[config.mk]
export PLATFORM = ihp-sg13g2
export DESIGN_NAME = hex_display_scan_flat
export DESIGN_NICKNAME = d
export VERILOG_FILES = /design/src/rtl/hex_display_scan_pkg.sv /design/src/rtl/hex_display_scan_if.sv /design/src/rtl/hex_display_scan_sync.sv /design/src/rtl/hex_display_scan.sv /design/src/flat_wrapper.sv
export SDC_FILE = /design/constraint.sdc
export NUM_CORES = 1
export LEC_CHECK = 0
export ABC_AREA = 1
export BUFFER_PORTS_ARGS = -buffer_cell sg13g2_buf_2
export CAP_MARGIN = 20
export CORE_MARGIN = 20
export CORE_UTILIZATION = 33
export CTS_BUF_LIST = sg13g2_buf_4
export CTS_CLUSTER_DIAMETER = 60
export DETAILED_ROUTE_END_ITERATION = 16
export PLACE_DENSITY_LB_ADDON = 0.1
export SETUP_SLACK_MARGIN = 0.15
export SYNTH_ARGS = -nofsm -noshare
export SYNTH_HDL_FRONTEND = slang
export SYNTH_HIERARCHICAL = 1
export SYNTH_SLANG_ARGS = --single-unit
[constraint.sdc]
create_clock -name clk -period 2.2 [get_ports clk]
set_input_delay 0.22 -clock clk [delete_from_list [all_inputs] [get_ports clk]]
set_output_delay 0.22 -clock clk [all_outputs]
set_load 0.01 [all_outputs]
[src/rtl/hex_display_scan_pkg.sv]
// Shared display types and the hex-to-segment decoder used by scan consumers.
package btc_disp_pkg;

    // Segment vector {g,f,e,d,c,b,a}, active-low (0 = segment lit).
    typedef logic [6:0] seg7_t;

    localparam seg7_t SEG_BLANK = 7'h7F;

    // Active-low common-anode glyphs for 0-F.
    function automatic seg7_t hex_to_seg(input logic [3:0] nib);
        seg7_t seg;
        case (nib)
            4'h0: seg = 7'h40;
            4'h1: seg = 7'h79;
            4'h2: seg = 7'h24;
            4'h3: seg = 7'h30;
            4'h4: seg = 7'h19;
            4'h5: seg = 7'h12;
            4'h6: seg = 7'h02;
            4'h7: seg = 7'h78;
            4'h8: seg = 7'h00;
            4'h9: seg = 7'h10;
            4'hA: seg = 7'h08;
            4'hB: seg = 7'h03;
            4'hC: seg = 7'h46;
            4'hD: seg = 7'h21;
            4'hE: seg = 7'h06;
            default: seg = 7'h0E;
        endcase
        return seg;
    endfunction

endpackage

[src/rtl/hex_display_scan_if.sv]
// Load channel for the display value.
// Handshake: a transfer happens on every clk edge where load_valid and load_ready
// are both 1. The master holds load_data stable and keeps load_valid high until
// that edge; load_ready may drop only as a result of a transfer.
interface hex_display_scan_if #(
    parameter int N_DIGITS = 8
);
    logic                    load_valid;
    logic [4*N_DIGITS-1:0]   load_data;
    logic                    load_ready;

    modport master (output load_valid, output load_data, input load_ready);
    modport slave  (input load_valid, input load_data, output load_ready);
endinterface

[src/rtl/hex_display_scan_sync.sv]
// Three-flop synchroniser with rising-edge detect for slow divided ticks.
// One rise_pulse per async_in rising edge, regardless of how long it stays high.
module tick_edge_sync (
    input  logic clk,
    input  logic reset,
    input  logic async_in,
    output logic rise_pulse
);
    logic r_s1, r_s2, r_s3;

    // Shift the asynchronous tick through the synchroniser chain.
    always_ff @(posedge clk or negedge reset) begin
        if (!reset) begin
            r_s1 <= 1'b0;
            r_s2 <= 1'b0;
            r_s3 <= 1'b0;
        end else begin
            r_s1 <= async_in;
            r_s2 <= r_s1;
            r_s3 <= r_s2;
        end
    end

    assign rise_pulse = r_s2 & ~r_s3;
endmodule

[src/rtl/hex_display_scan.sv]
// Multiplexed common-anode 7-segment scanner. Each synchronised tick advances one
// digit; new values arrive over a valid/ready channel and are swapped in only at
// the wrap from the last digit to digit 0 so a frame never shows mixed values.
module hex_display_scan
    import btc_disp_pkg::*;
#(
    parameter int N_DIGITS = 8,
    parameter bit BLANK_LZ = 1'b1,
    localparam int IDX_W   = (N_DIGITS > 1) ? $clog2(N_DIGITS) : 1
) (
    input  logic                 clk,
    input  logic                 reset,
    input  logic                 tick_in,
    hex_display_scan_if.slave    load_if,
    output logic [N_DIGITS-1:0]  an,
    output seg7_t                seg,
    output logic                 frame_done,
    output logic [IDX_W-1:0]     dbg_digit_idx,
    output logic                 dbg_pending
);
    localparam logic [IDX_W-1:0] LAST_IDX = IDX_W'(N_DIGITS - 1);

    logic                    w_tick;
    logic                    w_wrap;
    logic                    w_accept;
    logic [IDX_W-1:0]        r_idx;
    logic                    r_frame_done;
    logic                    r_pending;
    logic [4*N_DIGITS-1:0]   r_pending_val;
    logic [4*N_DIGITS-1:0]   r_shown;
    logic [N_DIGITS-1:0]     r_an;
    seg7_t                   r_seg;
    logic [3:0]              w_nibs [N_DIGITS];
    logic [N_DIGITS-1:0]     w_upper_zero;
    logic                    w_blank;
    logic [N_DIGITS-1:0]     w_an_next;
    seg7_t                   w_seg_next;

    tick_edge_sync u_sync (
        .clk        (clk),
        .reset      (reset),
        .async_in   (tick_in),
        .rise_pulse (w_tick)
    );

    assign w_wrap             = w_tick & (r_idx == LAST_IDX);
    assign load_if.load_ready = ~r_pending;
    assign w_accept           = load_if.load_valid & ~r_pending;

    // Digit counter with explicit wrap (safe for non-power-of-two digit counts).
    always_ff @(posedge clk or negedge reset) begin
        if (!reset) begin
            r_idx        <= '0;
            r_frame_done <= 1'b0;
        end else begin
            r_frame_done <= w_wrap;
            if (w_tick) begin
                r_idx <= (r_idx == LAST_IDX) ? '0 : r_idx + 1'b1;
            end
        end
    end

    // Load buffer: hold one value until the frame wraps; a load arriving exactly on
    // an idle wrap goes straight to the display.
    always_ff @(posedge clk or negedge reset) begin
        if (!reset) begin
            r_pending     <= 1'b0;
            r_pending_val <= '0;
            r_shown       <= '0;
        end else begin
            if (w_wrap && r_pending) begin
                r_shown   <= r_pending_val;
                r_pending <= 1'b0;
            end else if (w_wrap && w_accept) begin
                r_shown <= load_if.load_data;
            end else if (w_accept) begin
                r_pending_val <= load_if.load_data;
                r_pending     <= 1'b1;
            end
        end
    end

    // Split the shown word into nibbles and find which digits sit in the leading-zero run.
    always_comb begin
        w_upper_zero = '0;
        for (int k = 0; k < N_DIGITS; k++) begin
            w_nibs[k] = r_shown[4*k +: 4];
        end
        w_upper_zero[N_DIGITS-1] = (w_nibs[N_DIGITS-1] == 4'h0);
        for (int k = N_DIGITS - 2; k >= 0; k--) begin
            w_upper_zero[k] = w_upper_zero[k+1] & (w_nibs[k] == 4'h0);
        end
    end

    // Next anode/segment pattern for the current digit; digit 0 is never blanked.
    always_comb begin
        w_blank = BLANK_LZ && (r_idx != '0) && w_upper_zero[r_idx];
        for (int k = 0; k < N_DIGITS; k++) begin
            w_an_next[k] = (r_idx != IDX_W'(k));
        end
        w_seg_next = w_blank ? SEG_BLANK : hex_to_seg(w_nibs[r_idx]);
    end

    // Register an and seg together so they always switch on the same edge.
    always_ff @(posedge clk or negedge reset) begin
        if (!reset) begin
            r_an  <= '1;
            r_seg <= SEG_BLANK;
        end else begin
            r_an  <= w_an_next;
            r_seg <= w_seg_next;
        end
    end

    assign an            = r_an;
    assign seg           = r_seg;
    assign frame_done    = r_frame_done;
    assign dbg_digit_idx = r_idx;
    assign dbg_pending   = r_pending;
endmodule

[src/flat_wrapper.sv]
// flat-port wrapper written by rule: the top's interface ports become plain ports
module hex_display_scan_flat import btc_disp_pkg::*;
#(
    parameter int N_DIGITS = 8,
    parameter bit BLANK_LZ = 1'b1,
    localparam int IDX_W   = (N_DIGITS > 1) ? $clog2(N_DIGITS) : 1
)
  (clk, reset, tick_in, an, seg, frame_done, dbg_digit_idx, dbg_pending, load_if_load_valid, load_if_load_data, load_if_load_ready);
  hex_display_scan_if #(.N_DIGITS(N_DIGITS)) load_if_i ();
  input  logic clk;
  input  logic reset;
  input  logic tick_in;
  output logic [N_DIGITS-1:0] an;
  output seg7_t seg;
  output logic frame_done;
  output logic [IDX_W-1:0] dbg_digit_idx;
  output logic dbg_pending;
  input wire logic [$bits(load_if_i.load_valid)-1:0] load_if_load_valid;
  input wire logic [$bits(load_if_i.load_data)-1:0] load_if_load_data;
  output wire logic [$bits(load_if_i.load_ready)-1:0] load_if_load_ready;
  assign load_if_i.load_valid = load_if_load_valid;
  assign load_if_i.load_data = load_if_load_data;
  assign load_if_load_ready = load_if_i.load_ready;
  hex_display_scan #(.N_DIGITS(N_DIGITS), .BLANK_LZ(BLANK_LZ)) u_core (.clk(clk), .reset(reset), .tick_in(tick_in), .load_if(load_if_i), .an(an), .seg(seg), .frame_done(frame_done), .dbg_digit_idx(dbg_digit_idx), .dbg_pending(dbg_pending));
endmodule
==> impl_results.md, run 1 <==
- Status: complete, but fails checks
- Failing checks: fanout limit
- Die area: 0.0365 mm2
- Vias in the first global route: 3706
- GR Util Metal3: 0.0985
- Worst hold margin: 100 ps
- # Taps: 0
- Clock buffer count from CTS: 17
- CP max-delay cell: dfrbpq_1
- Logic gate share of total power: 0.300
- Post-synthesis cell area: 0.00754 mm2
- Post-CTS resize count: 0
- Clk sink count: 87
- Int Pwr: 0.00406 W
- Top post-synthesis cells by area: dfrbpq_1 57%, o21ai_1 12%, nand2_1 6.6%
- Final Cycle Share: 0.757
- Wire length of the first global-routing pass: 23800 um
- Max-cap violations: 0
- Clock root cell: buf_4
- Main synth FF type: dfrbpq_1
- Sequential Power Share: 0.584
- Reg clk slew, reported paths: 50 ps
- Hold-fix buffers, CTS: 1
- Syn-to-layout area delta: 12.4%
- Setup TNS: 0 ps
- Biggest area consumer among synthesized cells: dfrbpq_1
- ANT nets after route: 0
- Crit path kind: flip-flop to flip-flop
- YS warnings: 5
- Slew of the pin with the lowest slew margin: 410 ps
- Post-CTS Setup Bufs: 0
- Antenna diode count: 0
- DP HPWL: 12000 um
- Largest family of logic cells by synthesized area: compound AO/OA/AOI/OAI gates
- Vias/cell: 5.91
- CP required: 2360 ps
- Post-synthesis mux area share: 0.0120
- Worst min path class: input pin to flip-flop
- Net Sw Power: 0.00163 W
- Maximum vdd ir drop: 6250 uV
- Drt first pass iters: 4
- Yosys cell types: 26
- Commonest non-fill, non-tap cell in the layout: o21ai_1
- CTS max path bufs: 2
- Slew Limit Headroom: 0.836
- Max incr delay on CP: 270 ps
- Final Hold Fails: 0
- Xor/xnor share of the synthesized area: 0.00385
- Floorplan row count: 39
- Slew Limit Fails: 0
- Wire per inst: 25.6 um
- Final setup viols: 0
- Crit-path leading delay family: compound AO/OA/AOI/OAI gates
- Crit-path cells: nand2_2 > inv_4 > nand2_2 > nor2_2 > o21ai_1 > buf_1 > buf_1 > a21oi_1 > o21ai_1 > o21ai_1
- Insertion delay to the later sink of the worst-skew pair: 300 ps
- Most frequent cells in the layout: 98 x o21ai_1, 87 x dfrbpq_1, 85 x inv_1, 69 x nand2_1, 57 x buf_2
- Starting Density: 0.339
- IO Count: 57
- Final wirelength: 15100 um
- Worst Setup End Kind: flip-flop
- Max-fanout violation count: 1
- DRT iter0 DRCs: 164
- Mapped Nets: 517
- Leak: 888 nW
- Worst path bufs/invs: 3
- Final min period: 1670 ps
- Synth top area share: 0.565
- Power per cell area: 671 mW/mm2
- Die Wd: 191 um
- Skew final: 9.56 ps
- DRC Markers: 0
- Clock share of power: 0.115
- Global placer's final weighted congestion: 0.494
- Critical path fanouts, max: 8
- Total global routing overflow: 0
- Sequential share of the synthesized area: 0.565
- TritonCTS clock tree: built
- Ratio of cells with drive above 1 in the final layout: 0.157
- Switching Share: 0.286
- Fillers: 1452
- Metal2 GRT Util: 0.136
- Core area: 0.0222 mm2
- RSZ-0062 raised after global routing: false
- Simple-gate share of the synthesized area: 0.149
- GR Util All Layers: 0.0577
- Max Freq: 600 MHz
- Vias post-DR: 3500
- Port buffer count: 56
- Gate Count Post-Synth: 481
- Post-synthesis area per instance: 15.7 um2
- Layout net count: 621
- CP startpoint kind: flip-flop
- Largest net degree at the start of global routing: 17
- Number of H-tree levels: 4
- Most used routing layer: Metal2
- Yosys reg bits: 87
- Die height: 191 um
- Metal4 Usage GRT: 0
- Arrival @ worst endpoint: 1820 ps
- CP most frequent cell: o21ai_1
- Compound-Gate Fraction of Synth Area: 0.172
- Initial antenna violation count: 0
[cells by family (layout without fill, tap and decap cells)]
group | count (synthesis) | after routing
muxes | 5 | 5
DFF | 87 | 87
and+or+nand+nor | 139 | 139
xor gates and xnor gates | 2 | 2
buffers and inverters | 106 | 217
AOI/OAI and AO/OA | 142 | 142
[metrics by stage]
stage	cells	total power, W	worst slack (ps)	utilization	cell area (um2)
floorplan	481	0.00452	1050	-	7540
global placement	565	0.00509	655	0.367	8160
detailed placement	565	0.00509	559	0.367	8160
CTS	592	0.00575	528	0.381	8480
global route	592	0.00609	355	0.381	8480
finish	592	0.00569	534	0.381	8480
[power groups by stage]
| stage | logic (W) | registers (W) | clock network, W |
|---|---|---|---|
| 4_1_cts | 0.00173 | 0.00333 | 0.000684 |
| 5_1_grt | 0.00197 | 0.00338 | 0.000742 |
| 3_3_place_gp | 0.00172 | 0.00336 | 0 |
| 2_1_floorplan | 0.00123 | 0.00329 | 0 |
| 3_5_place_dp | 0.00172 | 0.00336 | 0 |
| 6_report | 0.00171 | 0.00333 | 0.000655 |
[flip-flops by register name (all words and copies together) (netlist names), 3 cells and up]
register,flops
u_core/an,8
u_core/dbg_digit_idx,3
u_core/r_shown,32
u_core/seg,7
u_core/r_pending_val,32
[synthesized netlist by cell type (all sizes together), types with 3 or more instances]
library cell and n:
buf 22, dfrbpq 87, inv 84, nand2 73, nand4 6, a22oi 3
nor3 4, mux2 5, nand3 16, nand2b 3, a21oi 41, o21ai 98
nor2 33
[cell type report]
type                    instances  area, um2  share of cell area
flip-flops and latches         87       4260               0.503
multi-input cells             288       2550               0.300
repair buffers                107        889               0.105
inverters                      84        483              0.0569
clock buffers                  17        247              0.0291
clock inverters                 9       49.0             0.00578
[worst paths after layout]
kind | slack [ps] | endpoint | depth (start not counted) | start
setup / recovery | 530 | u_core/r_shown[29] | 10 | u_core/dbg_digit_idx[1]
hold / removal | 100 | u_core/r_pending_val[13] | 3 | load_if_load_data[13]
setup reg to reg | 530 | u_core/r_shown[29] | 10 | u_core/dbg_digit_idx[1]
hold reg to reg | 190 | u_core/u_sync/r_s2 | 0 | u_core/u_sync/r_s1
max in group asynchronous | 1490 | u_core/r_pending_val[4] | 3 | reset
min in group asynchronous | 170 | u_core/r_pending_val[30] | 1 | reset
[layer usage]
metal | routed length, um | part of all wire
Metal4 | 339 | 0.022
Metal2 | 7620 | 0.50
Metal5 | 0 | 0
Metal3 | 7190 | 0.47
[worst register-to-register path, stage by stage (launching register included)]
cell	delay (ps)
dfrbpq_1	270
nand2_2	170
inv_4	70
nand2_2	80
nor2_2	120
o21ai_1	230
buf_1	200
buf_1	180
a21oi_1	100
o21ai_1	70
o21ai_1	50
(Power assumes the default switching activity.)
==> inputs of run 2 (changes only) <==
Clock period 2.2 ns to 1.55 ns, I/O delays scaled along.
==> run 2 against run 1 <==
  * The flow still finishes with violations (fanout limit)
  * Sequential power increased by 42%
  * First-iteration DRC count decreased by 22%
  * Clock-buffer cell count unchanged
  * Clock skew decreased by 2.6 ps
  * Hold slack got worse by 68 ps
  * Non-clock buffer count increased by 7
  * Register-to-register slack got worse by 330 ps
  * Flip-flop and latch count unchanged
  * Total power increased by 44%
==> impl_results.md, run 2 (synthesis gave the netlist of run 1 again) <==
- Status: complete, but fails checks
- Failing checks: fanout limit
- Slew of the pin with the lowest slew margin: 249 ps (-161 ps)
- DRC Markers: 0 (unchanged)
- Final setup viols: 0 (unchanged)
- Vias post-DR: 3482 (-0.51%)
- CP required: 1720 ps (-640 ps)
- Skew final: 6.99 ps (-2.57 ps)
- Reg clk slew, reported paths: 50 ps (about the same)
- Antenna diode count: 0 (unchanged)
- # Taps: 0 (unchanged)
- Critical path fanouts, max: 7 (-1)
- Max-fanout violation count: 1 (unchanged)
- Max incr delay on CP: 250 ps (-20 ps)
- Port buffer count: 56 (unchanged)
- Arrival @ worst endpoint: 1520 ps (-300 ps)
- Vias/cell: 5.81 (-1.7%)
- CP most frequent cell: nand2_1
- ANT nets after route: 0 (unchanged)
- Insertion delay to the later sink of the worst-skew pair: 290 ps (about the same)
- Core area: 0.0222 mm2 (unchanged)
- Clock buffer count from CTS: 17 (unchanged)
- Worst hold margin: 31.7 ps (-68.5 ps)
- Leak: 883 nW (-0.58%)
- Floorplan row count: 39 (unchanged)
- Power per cell area: 951 mW/mm2 (+42%)
- TritonCTS clock tree: built
- Most frequent cells in the layout: 98 x o21ai_1, 85 x inv_1, 84 x dfrbpq_1, 69 x nand2_1, 68 x buf_2
- Slew Limit Fails: 0 (unchanged)
- Worst Setup End Kind: flip-flop
- Worst min path class: input pin to flip-flop
- Final min period: 1340 ps (-323 ps)
- CP max-delay cell: dfrbpq_2
- Total global routing overflow: 0 (unchanged)
- Final wirelength: 15300 um (+1.3%)
- RSZ-0062 raised after global routing: true
- Largest net degree at the start of global routing: 17 (unchanged)
- Starting Density: 0.339 (unchanged)
- Final core occ: 0.388 (+0.00612)
- IO Count: 57 (unchanged)
- DRT iter0 DRCs: 128 (-22%)
- Die area: 0.0365 mm2 (unchanged)
- Slew Limit Headroom: 0.901 (+0.0643)
- Final Cycle Share: 0.866 (+0.109)
- Layout net count: 628 (+1.1%)
- Initial antenna violation count: 0 (unchanged)
- Drt first pass iters: 4 (unchanged)
- DP HPWL: 11900 um (-0.29%)
- Commonest non-fill, non-tap cell in the layout: o21ai_1
- Maximum vdd ir drop: 16500 uV (+160%)
- Crit path kind: flip-flop to flip-flop
- Global placer's final weighted congestion: 0.493 (-0.30%)
- Ratio of cells with drive above 1 in the final layout: 0.192 (+0.0349)
- Max Freq: 745 MHz (+24%)
- Max-cap violations: 0 (unchanged)
- Final Hold Fails: 0 (unchanged)
- Clk sink count: 87 (unchanged)
- Setup TNS: 0 ps (unchanged)
- Die height: 191 um (unchanged)
- Clock root cell: buf_4
- Wire length of the first global-routing pass: 23800 um (unchanged)
- Wire per inst: 25.6 um (+0.12%)
- GR Util All Layers: 0.0580 (+0.000296)
- Die Wd: 191 um (unchanged)
- Number of H-tree levels: 4 (unchanged)
- Vias in the first global route: 3673 (-0.89%)
- CP startpoint kind: flip-flop
- CTS max path bufs: 2 (unchanged)
- Syn-to-layout area delta: 14.2%
- Crit-path cells: buf_1 > nor2_2 > buf_2 > nand2_1 > nand4_1 > nand2_2 > inv_1 > a21oi_1 > nand2b_1 > nand2_1 > nor2_1
==> run 2: cell types whose count changed in the layout (fill, tap and decap cells not counted), moves of 2 or more <==
cell / delta
nor2_1: -2
buf_4: +4
buf_2: +11
dfrbpq_1: -3
dfrbpq_2: +3
buf_1: -9
nor2_2: +2
==> run 2: final timing paths <==
kind	from	to	slack (ps)	depth (start not counted)
setup / recovery	u_core/dbg_digit_idx[1]	u_core/seg[1]	210	11
hold / removal	load_if_load_data[23]	u_core/r_pending_val[23]	30	3
setup reg to reg	u_core/dbg_digit_idx[1]	u_core/seg[1]	210	11
hold reg to reg	u_core/u_sync/r_s1	u_core/u_sync/r_s2	200	0
max in group asynchronous	reset	u_core/r_pending_val[7]	950	3
min in group asynchronous	reset	u_core/r_pending_val[21]	110	1
==> run 2: cell type report <==
class                   count  area [um2]
clock buffers              17         247
inverters                  84         483
flip-flops and latches     87        4270
clock inverters             9        49.0
fillers                  1442       13600
multi-input cells         288        2560
repair buffers            114        1010
==> run 2: metrics by stage <==
| stage | area (um2) | setup slack (ps) | total power (W) | std cells |
|---|---|---|---|---|
| CTS | 8530 | 154 | 0.00817 | 593 |
| floorplan | 7540 | 400 | 0.00641 | 481 |
| finish | 8610 | 207 | 0.00819 | 599 |
| global placement | 8220 | 152 | 0.00723 | 566 |
| global route | 8610 | 120 | 0.00873 | 599 |
| detailed placement | 8220 | 133 | 0.00723 | 566 |
==> run 2: repair_timing <==
action                                  in CTS  in global routing
pin swaps                                    0                  4
resized for setup                            1                 10
setup buffers                                0                  6
endpoints found under the setup margin       2                 33
hold buffers                                 1                  0
endpoints found under the hold margin        1                  0
==> run 2: power by group <==
| part | switching [W] | total, W | internal, W |
|---|---|---|---|
| registers | 0.000279 | 0.00473 | 0.00445 |
| logic | 0.00156 | 0.00253 | 0.000974 |
| clock network | 0.000513 | 0.000931 | 0.000418 |
==> run 2: worst max-delay path: cells and delay by family (launching register included) <==
| family | cells | cell delay (ps) |
|---|---|---|
| and+or+nand+nor | 7 | 560 |
| buffers and inverters | 3 | 310 |
| DFF | 1 | 250 |
| AOI/OAI and AO/OA | 1 | 110 |
==> run 2: per-layer routing <==
metal	wire, um	GRT usage	vias to the layer above	share of wire
Metal4	98	0	7	0.0064
Metal1	-	-	1856	-
Metal5	14	0	-	0.00091
Metal3	7410	0.102	39	0.48
Metal2	7820	0.133	1580	0.51
==> inputs of run 3 (changes only) <==
Settings changed: SETUP_SLACK_MARGIN 0.15 to 0.3.
==> run 3 against run 2 <==
  * The flow still finishes with violations (fanout limit)
  * Clock-buffer cell count did not move
  * Flip-flop and latch count unchanged
  * Global-route usage up 0.078 points
  * Non-clock buffer count is 21 higher
  * First-iteration DRC count is 4.7% lower
  * Total power grew 3.6%
  * Final area up 4.5%
  * Critical path depth down 3
  * Largest cell class unchanged
  * Highest routed layer is now Metal4
  * Combinational power increased by 11%
  * Clock power is essentially flat
==> impl_results.md, run 3 (synthesis gave the netlist of run 1 again) <==
- Status: complete, but fails checks
- Failing checks: fanout limit
- Crit path kind: flip-flop to flip-flop
- Crit-path cells: buf_4 > nand2_2 > nor3_2 > a21oi_1 > o21ai_1 > nand3_1 > o21ai_1 > nor2_1
- Final setup viols: 0 (unchanged)
- Commonest non-fill, non-tap cell in the layout: o21ai_1
- Max-cap violations: 0 (unchanged)
- Logic gate share of total power: 0.332 (+0.023)
- Clock buffer count from CTS: 17 (unchanged)
- Sequential Power Share: 0.558 (-0.019)
- Total global routing overflow: 0 (unchanged)
- Vias in the first global route: 3711 (+1.0%)
- Worst min path class: input pin to flip-flop
- WHS Path Cells: 3 (unchanged)
- CP startpoint kind: flip-flop
- Core area: 0.0222 mm2 (unchanged)
- Setup TNS: 0 ps (unchanged)
- # Taps: 0 (unchanged)
- Power per cell area: 943 mW/mm2 (-0.86%)
- Drt first pass iters: 6 (+2)
- Port buffer count: 56 (unchanged)
- Die Wd: 191 um (unchanged)
- Reg clk slew, reported paths: 50 ps (about the same)
- Final Hold Fails: 0 (unchanged)
- Hold Path Sink: u_core/r_pending_val[27]
- Critical R2R Launch: u_core/dbg_digit_idx[0]
- Vias post-DR: 3543 (+1.8%)
- Int Pwr: 0.00600 W (+2.7%)
- Ratio of cells with drive above 1 in the final layout: 0.242 (+0.0499)
- Syn-to-layout area delta: 19.3%
- Clock share of power: 0.110 (-0.004)
- Antenna diode count: 0 (unchanged)
- Maximum vdd ir drop: 17000 uV (+2.9%)
- Arrival @ worst endpoint: 1420 ps (-100 ps)
- Die height: 191 um (unchanged)
- Most frequent cells in the layout: 98 x o21ai_1, 85 x inv_1, 84 x dfrbpq_1, 74 x buf_2, 62 x nand2_1
- Global placer's final weighted congestion: 0.493 (unchanged)
- GR Util All Layers: 0.0588 (+0.000781)
- RSZ-0062 raised after global routing: true
- Slew Limit Headroom: 0.898 (-0.00245)
- Floorplan row count: 39 (unchanged)
- Die area: 0.0365 mm2 (unchanged)
- Final Cycle Share: 0.798 (-0.0680)
- CTS max path bufs: 2 (unchanged)
- CP max-delay cell: dfrbpq_2
- Clock root cell: buf_4
- Vias/cell: 5.71 (-1.7%)
- Max-fanout violation count: 1 (unchanged)
- CP most frequent cell: o21ai_1
- CP required: 1730 ps (about the same)
- Max Freq: 808 MHz (+8.5%)
- Layout net count: 649 (+3.3%)
- Slew Limit Fails: 0 (unchanged)
- Initial antenna violation count: 0 (unchanged)
- Net Sw Power: 0.00249 W (+5.9%)
- Leak: 865 nW (-2.0%)
- Insertion delay to the later sink of the worst-skew pair: 300 ps (about the same)
- DP HPWL: 11900 um (unchanged)
- HP Start: load_if_load_data[27]
- ANT nets after route: 0 (unchanged)
- Critical path fanouts, max: 7 (unchanged)
- Largest net degree at the start of global routing: 17 (unchanged)
- Wire per inst: 25.3 um (-1.1%)
- DRC Markers: 0 (unchanged)
- TritonCTS clock tree: built
- Max incr delay on CP: 250 ps (about the same)
- Worst Setup End Kind: flip-flop
- Wire length of the first global-routing pass: 24100 um (+1.4%)
- Skew final: 5.73 ps (-1.26 ps)
- Reg2reg setup slack: 310 ps (+110 ps)
- Starting Density: 0.339 (unchanged)
- Slack of the critical path: 313 ps (+105 ps)
- Number of H-tree levels: 4 (unchanged)
- Worst Reg-to-Reg Cells: 8 (-3)
- Clk sink count: 87 (unchanged)
- Final wirelength: 15700 um (+2.3%)
- Switching Share: 0.293 (+0.00631)
- Final min period: 1240 ps (-105 ps)
- DRT iter0 DRCs: 122 (-4.7%)
- Critical R2R Capture: u_core/seg[1]
- Slew of the pin with the lowest slew margin: 255 ps (+6.15 ps)
- Pre-CTS setup slack: 133 ps (unchanged)
- IO Count: 57 (unchanged)
## run 3: changes by cell type in the layout (fill, tap and decap cells not counted), moves of 2 or more
cell     previous run  this run
nand2_1            69        62
nor2_1             26        22
buf_1              40        48
buf_4              21        23
inv_2               5         3
buf_2              68        74
nand2_2             4        11
a21oi_1            40        29
inv_4               3         5
buf_8               1         4
nor2_2              7        11
a21oi_2             1        12
## run 3: repair_timing
action	CTS	global route
gates cloned	0	0
hold buffers	1	1
gates resized for setup	18	42
setup buffers	8	18
pin swaps	8	14
endpoints found under the setup margin	47	43
endpoints found under the hold margin	1	1
## run 3: metrics by stage
step | hold WS, ps | std cells | cell area [um2] | utilization | total power [W]
floorplan | 184 | 481 | 7540 | - | 0.00641
global placement | 188 | 566 | 8220 | 0.370 | 0.00723
detailed placement | 184 | 566 | 8220 | 0.370 | 0.00723
CTS | 10.9 | 601 | 8650 | 0.389 | 0.00829
global route | 1.24 | 620 | 9000 | 0.405 | 0.00905
finish | 26.6 | 620 | 9000 | 0.405 | 0.00849
## run 3: worst max-delay path by stage
stage                            start       endpoint  cells after the start
2_1_floorplan  u_core/dbg_digit_idx[1]  u_core/seg[3]                     12
3_3_place_gp   u_core/dbg_digit_idx[1]  u_core/seg[1]                     10
3_5_place_dp   u_core/dbg_digit_idx[1]  u_core/seg[0]                     10
4_1_cts        u_core/dbg_digit_idx[0]  u_core/seg[0]                     11
5_1_grt        u_core/dbg_digit_idx[0]  u_core/seg[1]                     10
6_report       u_core/dbg_digit_idx[0]  u_core/seg[1]                      8
## run 3: routing by layer
metal / part of all wire / track usage / routed length, um / vias to the layer above
Metal1: - / - / - / 1899
Metal4: 0.012 / 0 / 191 / 0
Metal5: 0 / 0 / 0 / -
Metal3: 0.48 / 0.103 / 7530 / 34
Metal2: 0.51 / 0.135 / 7980 / 1610
## run 3: power groups by stage
stage / Clock [W] / Sequential, W / Combinational [W]
final: 0.000934 / 0.00473 / 0.00282
after global routing: 0.00105 / 0.00480 / 0.00321
after CTS: 0.000966 / 0.00473 / 0.00259
after detailed placement: 0 / 0.00477 / 0.00246
after global placement: 0 / 0.00477 / 0.00247
after floorplan: 0 / 0.00466 / 0.00175
## run 3: critical path, delay by kind of cell, from the launching register on
family                 cells  cell delay (ps)
flip-flops                 1              250
AND/OR/NAND/NOR            4              410
buffers and inverters      1              140
AO/OA/AOI/OAI              3              310
## run 3: area by class of cell
cell class	count	area [um2]
clock buffer	17	247
clock inverter	9	49.0
sequential	87	4270
multi-input combinational	288	2670
timing repair buffer	135	1280
fill	1425	13200
inverter	84	490
